$ cat src/rtl/fb_sched_pkg.sv
// Shared types and constants for the frame-buffer read scheduler.
package fb_sched_pkg;

  localparam int unsigned FB_ADDR_W = 19;
  localparam int unsigned PIXEL_W   = 12;

  // Owner encoding carried in the read tag pipeline
  localparam logic OWN_VGA = 1'b0;
  localparam logic OWN_CNN = 1'b1;

  typedef enum logic [1:0] {
    ST_IDLE  = 2'd0,
    ST_FETCH = 2'd1,
    ST_DRAIN = 2'd2,
    ST_DONE  = 2'd3
  } sched_state_e;

  typedef struct packed {
    logic valid;
    logic owner;
  } fb_tag_t;

  // Counter width for a 0..n-1 counter, never below one bit
  function automatic int unsigned cnt_w(input int unsigned n);
    return (n > 1) ? $clog2(n) : 1;
  endfunction

endpackage

$ cat src/rtl/fb_win_addr_gen.sv
// Window address generator: walks a subsampled WIN_W x WIN_H window in raster
// order from a latched base, one step per issue strobe. Offsets are kept as
// running sums so no multiplier is needed.
module fb_win_addr_gen
  import fb_sched_pkg::*;
#(
  parameter int unsigned SCREEN_W  = 640,
  parameter int unsigned WIN_W     = 28,
  parameter int unsigned WIN_H     = 28,
  parameter int unsigned SUBSAMPLE = 8
) (
  input  logic                 clk,
  input  logic                 rst,
  input  logic                 load,
  input  logic [FB_ADDR_W-1:0] base,
  input  logic                 issue,
  output logic [FB_ADDR_W-1:0] addr_c,
  output logic                 last_c
);

  localparam int unsigned COL_W = cnt_w(WIN_W);
  localparam int unsigned ROW_W = cnt_w(WIN_H);
  localparam logic [COL_W-1:0]     COL_MAX  = COL_W'(WIN_W - 1);
  localparam logic [ROW_W-1:0]     ROW_MAX  = ROW_W'(WIN_H - 1);
  localparam logic [FB_ADDR_W-1:0] COL_STEP = FB_ADDR_W'(SUBSAMPLE);
  localparam logic [FB_ADDR_W-1:0] ROW_STEP = FB_ADDR_W'(SUBSAMPLE * SCREEN_W);

  logic [COL_W-1:0]     col;
  logic [ROW_W-1:0]     row;
  logic [FB_ADDR_W-1:0] base_q;
  logic [FB_ADDR_W-1:0] col_off;
  logic [FB_ADDR_W-1:0] row_off;

  // Base latch and raster counters with running offsets
  always_ff @(posedge clk) begin
    if (rst) begin
      base_q  <= '0;
      col     <= '0;
      row     <= '0;
      col_off <= '0;
      row_off <= '0;
    end else if (load) begin
      base_q  <= base;
      col     <= '0;
      row     <= '0;
      col_off <= '0;
      row_off <= '0;
    end else if (issue) begin
      if (col == COL_MAX) begin
        col     <= '0;
        col_off <= '0;
        row     <= row + 1'b1;
        row_off <= row_off + ROW_STEP;
      end else begin
        col     <= col + 1'b1;
        col_off <= col_off + COL_STEP;
      end
    end
  end

  // Address wraps modulo 2^FB_ADDR_W by construction
  assign addr_c = base_q + row_off + col_off;
  assign last_c = (col == COL_MAX) && (row == ROW_MAX);

endmodule

$ cat src/rtl/fb_read_scheduler.sv
// Frame-buffer read port arbiter: VGA scan-out has strict priority, the CNN
// window fetch fills the free cycles. Returning data is steered by a tag
// pipeline matching the BRAM read latency.
// Optional build macro FB_SCHED_STATS_EN enables the stall-cycle counter.
module fb_read_scheduler
  import fb_sched_pkg::*;
#(
  parameter int unsigned SCREEN_W   = 640,
  parameter int unsigned WIN_W      = 28,
  parameter int unsigned WIN_H      = 28,
  parameter int unsigned SUBSAMPLE  = 8,
  parameter int unsigned RD_LATENCY = 1
) (
  input  logic                 clk25,
  input  logic                 rst,
  input  logic                 vga_req,
  input  logic [FB_ADDR_W-1:0] vga_addr,
  output logic [PIXEL_W-1:0]   vga_pixel,
  output logic                 vga_pixel_valid,
  input  logic                 cnn_start,
  input  logic [FB_ADDR_W-1:0] cnn_base,
  output logic                 cnn_busy,
  output logic [PIXEL_W-1:0]   cnn_rdata,
  output logic                 cnn_rvalid,
  output logic                 cnn_done,
  output logic [15:0]          cnn_stall_cycles,
  output logic [FB_ADDR_W-1:0] mem_addr,
  input  logic [PIXEL_W-1:0]   mem_rdata
);

  localparam int unsigned LAT = (RD_LATENCY < 1) ? 1 : RD_LATENCY;

  sched_state_e         state;
  fb_tag_t              tag_pipe [LAT];
  fb_tag_t              ret_tag;
  logic                 cnn_issue;
  logic                 start_ok;
  logic                 pipe_has_cnn;
  logic                 vga_ret;
  logic                 cnn_ret;
  logic [FB_ADDR_W-1:0] cnn_addr;
  logic                 cnn_last;
  logic [PIXEL_W-1:0]   vga_hold;
  logic [PIXEL_W-1:0]   cnn_hold;

  assign start_ok  = (state == ST_IDLE) && cnn_start;
  assign cnn_issue = (state == ST_FETCH) && !vga_req;

  fb_win_addr_gen #(
    .SCREEN_W (SCREEN_W),
    .WIN_W    (WIN_W),
    .WIN_H    (WIN_H),
    .SUBSAMPLE(SUBSAMPLE)
  ) u_addr_gen (
    .clk   (clk25),
    .rst   (rst),
    .load  (start_ok),
    .base  (cnn_base),
    .issue (cnn_issue),
    .addr_c(cnn_addr),
    .last_c(cnn_last)
  );

  // VGA always wins the port; CNN address only when FETCH has a free cycle
  assign mem_addr = cnn_issue ? cnn_addr : vga_addr;

  // CNN reads still in flight after this cycle's return (oldest stage excluded)
  always_comb begin
    pipe_has_cnn = 1'b0;
    for (int i = 0; i < int'(LAT) - 1; i++) begin
      if (tag_pipe[i].valid && (tag_pipe[i].owner == OWN_CNN)) pipe_has_cnn = 1'b1;
    end
  end

  // Control FSM with registered busy/done
  always_ff @(posedge clk25) begin
    if (rst) begin
      state    <= ST_IDLE;
      cnn_busy <= 1'b0;
      cnn_done <= 1'b0;
    end else begin
      cnn_done <= 1'b0;
      case (state)
        ST_IDLE: begin
          if (cnn_start) begin
            state    <= ST_FETCH;
            cnn_busy <= 1'b1;
          end
        end
        ST_FETCH: begin
          if (cnn_issue && cnn_last) state <= ST_DRAIN;
        end
        ST_DRAIN: begin
          if (!pipe_has_cnn) begin
            state    <= ST_DONE;
            cnn_done <= 1'b1;
          end
        end
        ST_DONE: begin
          state    <= ST_IDLE;
          cnn_busy <= 1'b0;
        end
        default: begin
          state    <= ST_IDLE;
          cnn_busy <= 1'b0;
        end
      endcase
    end
  end

  // Tag pipeline: one {valid, owner} entry per issued read
  always_ff @(posedge clk25) begin
    if (rst) begin
      for (int i = 0; i < int'(LAT); i++) tag_pipe[i] <= '0;
    end else begin
      tag_pipe[0].valid <= vga_req | cnn_issue;
      tag_pipe[0].owner <= vga_req ? OWN_VGA : OWN_CNN;
      for (int i = 1; i < int'(LAT); i++) tag_pipe[i] <= tag_pipe[i-1];
    end
  end

  assign ret_tag         = tag_pipe[LAT-1];
  assign vga_ret         = ret_tag.valid && (ret_tag.owner == OWN_VGA);
  assign cnn_ret         = ret_tag.valid && (ret_tag.owner == OWN_CNN);
  assign vga_pixel_valid = vga_ret;
  assign cnn_rvalid      = cnn_ret;

  // Hold registers keep the last value on the output not being fed
  always_ff @(posedge clk25) begin
    if (rst) begin
      vga_hold <= '0;
      cnn_hold <= '0;
    end else begin
      if (vga_ret) vga_hold <= mem_rdata;
      if (cnn_ret) cnn_hold <= mem_rdata;
    end
  end

  assign vga_pixel = vga_ret ? mem_rdata : vga_hold;
  assign cnn_rdata = cnn_ret ? mem_rdata : cnn_hold;

`ifdef FB_SCHED_STATS_EN
  logic [15:0] stall_q;

  // Saturating count of FETCH cycles blocked by VGA
  always_ff @(posedge clk25) begin
    if (rst) begin
      stall_q <= '0;
    end else if (start_ok) begin
      stall_q <= '0;
    end else if ((state == ST_FETCH) && vga_req && (stall_q != 16'hFFFF)) begin
      stall_q <= stall_q + 16'd1;
    end
  end

  assign cnn_stall_cycles = stall_q;
`else
  assign cnn_stall_cycles = '0;
`endif

endmodule

$ cat config.mk
export PLATFORM = ihp-sg13g2
export DESIGN_NAME = fb_read_scheduler
export DESIGN_NICKNAME = d
export VERILOG_FILES = /design/src/rtl/fb_sched_pkg.sv /design/src/rtl/fb_win_addr_gen.sv /design/src/rtl/fb_read_scheduler.sv
export SDC_FILE = /design/constraint.sdc
export NUM_CORES = 1
export LEC_CHECK = 0
export BUFFER_PORTS_ARGS = -buffer_cell sg13g2_buf_1
export CORE_MARGIN = 17
export CORE_UTILIZATION = 35
export DETAILED_ROUTE_END_ITERATION = 16
export SLEW_MARGIN = 20
export SYNTH_ARGS = -nofsm -noshare
export SYNTH_HDL_FRONTEND = slang
export SYNTH_HIERARCHICAL = 1
export SYNTH_SLANG_ARGS = --single-unit
$ cat constraint.sdc
create_clock -name clk25 -period 2.9 [get_ports clk25]
set_input_delay 0.435 -clock clk25 [delete_from_list [all_inputs] [get_ports clk25]]
set_output_delay 0.435 -clock clk25 [all_outputs]
set_load 0.05 [all_outputs]
==> metrics.txt, run 1 <==
total CTS buffers 17; Overall Power 3.16 mW; port bufs 100; synth top area cells dfrbpq_1 42%, xnor2_1 8.5%, mux2_1 7.7%, nor2_1 5.2%, nand2_1 3.8%; PwrDens 264 mW/mm2; max frequency 320 MHz; # diodes 0; area leader, netlist dfrbpq_1; max-fanout violation count 1; die area 0.0403 mm2; 1st-iter DRT viols 170; clk sinks 84; initial core utilization 0.360; commonest non-fill, non-tap cells in the layout 175 x buf_1, 84 x tiehi, 82 x dfrbpq_1, 69 x nor2_1, 57 x xnor2_1; cell count after synthesis 611; final hold vios 0; largest buffer count on any clock path 2; flip-flop and latch area 0.00412 mm2; H-tree depth 4; LEAKAGE 989 nW; first-pass GRT wire length 27100 um; DR DRC count 0; crit path kind reg2out; post-layout minimum cycle time 3.13 ns; DP HPWL 13500 um; Filler cells 1681; endpoints failing setup 4; number of slew-limit violations in the final report 0; area of the core 0.0270 mm2; commonest non-fill, non-tap cell in the layout buf_1; vias in the first global route 4468; clk_skew 0.00424 ns; measured slew at the worst slew-check pin 0.289 ns; failing checks fanout limit, setup timing; worst-path cell chain xnor2_1 > xnor2_1 > buf_1 > a221oi_1 > buf_1 > a221oi_1 > a21o_1 > and4_2 > o21ai_1 > o21ai_1 > o21ai_1 > buf_1 > o21ai_1 > nand4_1 > xnor2_1 > mux2_1 > buf_8; DR WL/cell 20.2 um; Boundary Pins 117; insertion delay to the later sink of the worst-skew pair 0.29 ns; Data arrival, critical path 2.69 ns; Area Growth Syn to Fin 23.4%; Seq cells post-synth 84; post-synth cell types 34; CP Max Fanout 4; WHS 0.308 ns; mapped cell area 0.00972 mm2; RSZ-0062 raised after global routing yes; Final period util 1.08; CTS tree done; Slew headroom 0.885; CP endpoint kind output port; fin worst setup slack -0.228 ns; largest net degree at the start of global routing 17; Main synth FF type dfrbpq_1; Via-to-Cell Ratio 4.93; layout net count 903; YS warnings 4; Worst Path Required 2.47 ns; share of post-route cells with drive strength above 1 0.0570; GP Congestion 0.513; TAP cells 0; Most Frequent Cell on Critical Path o21ai_1; Routed WL 17400 um; min-delay worst type reg2reg; gr ovfl total 0; Vias 4232; drt pass-1 iters 4; # rows 43; Seq/Total Area, Yosys 0.423; Avg Cell Area, Syn 15.9 um2; crit path max-delay cell type and4_2; Clock Pin Slew Worst Setup and Hold Paths 0.03 ns; Worst Setup Start Kind register; Vert. Die Dim 201 um; number of max-cap violations 0; post-layout util 0.444; CTS root buffer buf_8; Tot GR Track Use 0.0580; status finished with violations; initial antenna violation count 0; Synth top area share 0.423; worst slack, placed 0.0277 ns; footprint of the multi-input gates 0.00482 mm2; antenna-violating nets left 0; die outline width 201 um; Worst VDD drop 4.71 mV; worst stage delay on the critical path 0.22 ns
## metal layers
metal / global-route usage / vias up / wire length (um)
Metal1: - / 2422 / -
Metal2: 0.152 / 1747 / 10100
Metal3: 0.0854 / 63 / 6990
Metal4: 0.00266 / 0 / 319
Metal5: 0 / - / 0
## what timing repair did
item                       CTS  global route
setup buffers               39            12
setup endpoints to repair    4             6
hold buffers                 0             0
gates resized for setup      6             9
pin swaps                   13             7
## logic make-up (layout without fill, tap and decap cells)
kind of cell / Yosys count / in the layout / share of synthesized area
and+or+nand+nor: 237 / 237 / 0.205
AOI/OAI and AO/OA: 84 / 84 / 0.0864
DFF: 84 / 84 / 0.423
xor gates and xnor gates: 79 / 79 / 0.118
buffers and inverters: 79 / 230 / 0.0799
muxes: 45 / 45 / 0.0847
other: 3 / 100 / 0.00224
## where the power goes
group	total [mW]	switching, mW	internal, mW
combinational	0.324	0.205	0.119
sequential	1.63	0.0156	1.61
clock	1.21	0.374	0.837
total	3.16	0.595	2.57
## path summary, 6_finish.rpt
| check | start | end | slack, ns | cells past startpoint |
|---|---|---|---|---|
| hold / removal | u_addr_gen/base_q[2] | u_addr_gen/base_q[2] | 0.31 | 2 |
| hold reg to reg | u_addr_gen/base_q[2] | u_addr_gen/base_q[2] | 0.31 | 2 |
| setup / recovery | u_addr_gen/col_off[12] | mem_addr[17] | -0.23 | 17 |
| setup reg to reg | state[1] | u_addr_gen/col_off[18] | 0.75 | 13 |
## flip-flops by register name, summed over array words and instances, names as in the netlist
signal and flops:
u_addr_gen/row_off 9, u_addr_gen/col_off 16, cnn_done 1, vga_hold 12, u_addr_gen/row 5, u_addr_gen/col 5, cnn_hold 12, u_addr_gen/base_q 19
state 2, tag_pipe 2, cnn_busy 1
## critical path: cells and delay by family (launching register included)
| family | cells | cell delay [ns] |
|---|---|---|
| muxes | 1 | 0.14 |
| AOI/OAI and AO/OA | 7 | 0.86 |
| buffers and inverters | 4 | 0.44 |
| and+or+nand+nor | 2 | 0.36 |
| xor gates and xnor gates | 3 | 0.41 |
| DFF | 1 | 0.19 |
## stage by stage
| step | cells | instance area [um2] | setup TNS [ns] |
|---|---|---|---|
| 6_report | 859 | 12000 | -0.606 |
| 5_1_grt | 859 | 12000 | -1.29 |
| 4_1_cts | 849 | 11900 | -0.0873 |
| 3_5_place_dp | 781 | 10800 | 0 |
| 3_3_place_gp | 781 | 10800 | 0 |
| 2_1_floorplan | 708 | 10400 | 0 |
## Yosys cell counts, types with 5 or more instances
master and n:
a221oi_1 5, inv_1 16, xnor2_1 57, buf_8 11
mux2_1 41, o21ai_1 22, a21o_1 9, nor2_1 70
nand2b_1 30, nand2_1 51, a21oi_1 38, buf_1 44
xor2_1 22, a22oi_1 10, and2_1 12, nor3_1 5
buf_4 7, nor2b_1 29, dfrbpq_1 84, nand3_1 15
## cell type report
type | count | area share
clock buffer | 17 | 0.0625
clock inverter | 12 | 0.00545
inverter | 16 | 0.00726
multi-input combinational | 445 | 0.402
sequential | 84 | 0.343
tie | 100 | 0.0605
timing repair buffer | 185 | 0.119
(Power assumes the default switching activity.)
==> inputs of run 2 (changes only) <==
- BUFFER_PORTS_ARGS: -buffer_cell sg13g2_buf_1 -> default
- DONT_BUFFER_PORTS: default -> 1
==> metrics.txt, run 2 (same netlist as run 1, synthesis figures left out) <==
Vert. Die Dim 201 um; 1st-iter DRT viols 143; WHS 0.190 ns; commonest non-fill, non-tap cells in the layout 84 x tiehi, 78 x dfrbpq_1, 68 x nor2_1, 57 x xnor2_1, 54 x buf_1; DR WL/cell 22.8 um; port bufs 0; layout net count 777; post-layout minimum cycle time 2.99 ns; PwrDens 282 mW/mm2; post-layout util 0.410; first-pass GRT wire length 26300 um; commonest non-fill, non-tap cell in the layout tiehi; GP Congestion 0.502; Clock Pin Slew Worst Setup and Hold Paths 0.03 ns; CP endpoint kind output port; Metal2 Wirelength 9470 um; measured slew at the worst slew-check pin 0.267 ns; final hold vios 0; share of post-route cells with drive strength above 1 0.0709; # diodes 0; endpoints failing setup 2; Biggest register u_addr_gen/base_q; max frequency 334 MHz; antenna-violating nets left 0; Area Growth Syn to Fin 13.9%; total CTS buffers 17; Routed WL 16700 um; DP HPWL 12900 um; max FFs per register 19; fin cells 733; Data arrival, critical path 2.56 ns; failing checks fanout limit, setup timing; placed cell count 672; worst slack, placed 0.137 ns; number of max-cap violations 0; CP Max Fanout 4; drt pass-1 iters 4; largest net degree at the start of global routing 51; Worst VDD drop 9.67 mV; hold_buf cts 0; Worst Setup Start Kind register; clk sinks 84; Slew headroom 0.894; largest registers u_addr_gen/base_q (19), u_addr_gen/col_off (16); DR DRC count 0; die outline width 201 um; largest buffer count on any clock path 2; CTS tree done; LEAKAGE 1040 nW; min-delay worst type in2reg; # rows 43; Boundary Pins 117; initial antenna violation count 0; wire length on Metal3 7000 um; insertion delay to the later sink of the worst-skew pair 0.29 ns; number of slew-limit violations in the final report 0; Via-to-Cell Ratio 5.29; initial core utilization 0.360; RSZ-0062 raised after global routing yes; Worst Path Required 2.47 ns; clk_skew 0.0114 ns; die area 0.0403 mm2; crit path kind reg2out; Vias 3881; gr ovfl total 0; Tot GR Track Use 0.0567; Final period util 1.03; TAP cells 0; status finished with violations; fin worst setup slack -0.0934 ns; CTS root buffer buf_8; Metal4 wire length 278 um; area of the core 0.0270 mm2; vias in the first global route 4132; max-fanout violation count 1; H-tree depth 4
==> run 2: cell type report <==
cell class	count	area (um2)
clock buffers	17	749
clock inverters	12	65.3
fillers	1730	15900
inverters	16	87.1
multi-input cells	445	4840
flip-flops and latches	84	4130
tie cells	100	726
repair buffers	59	481
==> run 2: what timing repair did <==
action / CTS / global route
setup endpoints to repair: 4 / 5
setup buffers: 18 / 15
pin swaps: 15 / 22
gates resized for setup: 6 / 12
==> run 2: final timing paths <==
kind / from / endpoint / slack [ns] / cells past startpoint
worst min register to register: u_addr_gen/base_q[2] / u_addr_gen/base_q[2] / 0.30 / 2
worst max-delay path: u_addr_gen/col_off[12] / mem_addr[17] / -0.09 / 16
worst min-delay path: vga_req / tag_pipe[0][0] / 0.19 / 1
worst max register to register: state[1] / u_addr_gen/col_off[18] / 0.72 / 13
==> run 2: critical path, stage by stage (launching register included) <==
cell      delay [ns]
dfrbpq_2        0.18
xnor2_1         0.11
xnor2_1         0.16
buf_1           0.11
nand2_1         0.12
a21o_1          0.15
a221oi_1        0.20
and4_2          0.26
o21ai_1         0.08
o21ai_1         0.11
o21ai_1         0.13
buf_1           0.10
o21ai_1         0.04
nand4_1         0.14
xnor2_1         0.12
mux2_1          0.14
buf_8           0.10
==> run 2: per-stage QoR <==
stage          total power, mW  area, um2  TNS [ns]
2_1_floorplan             1.89      10400         0
3_3_place_gp              1.91       9960         0
3_5_place_dp              1.91       9960         0
4_1_cts                   3.15      10900   -0.0621
5_1_grt                   3.22      11100    -0.698
6_report                  3.12      11100    -0.159
==> run 2: routing by layer <==
layer   track usage  part of all wire  vias up
Metal1            -                 -     2174
Metal4     0.000888             0.017        0
Metal2        0.143              0.57     1661
Metal5            0                 0        -
Metal3       0.0887              0.42       46
==> run 2: where the power goes <==
| group | switching, mW | internal, mW | total (mW) |
|---|---|---|---|
| logic | 0.181 | 0.0864 | 0.267 |
| registers | 0.0183 | 1.61 | 1.63 |
| clock network | 0.380 | 0.837 | 1.22 |
| total | 0.579 | 2.54 | 3.12 |
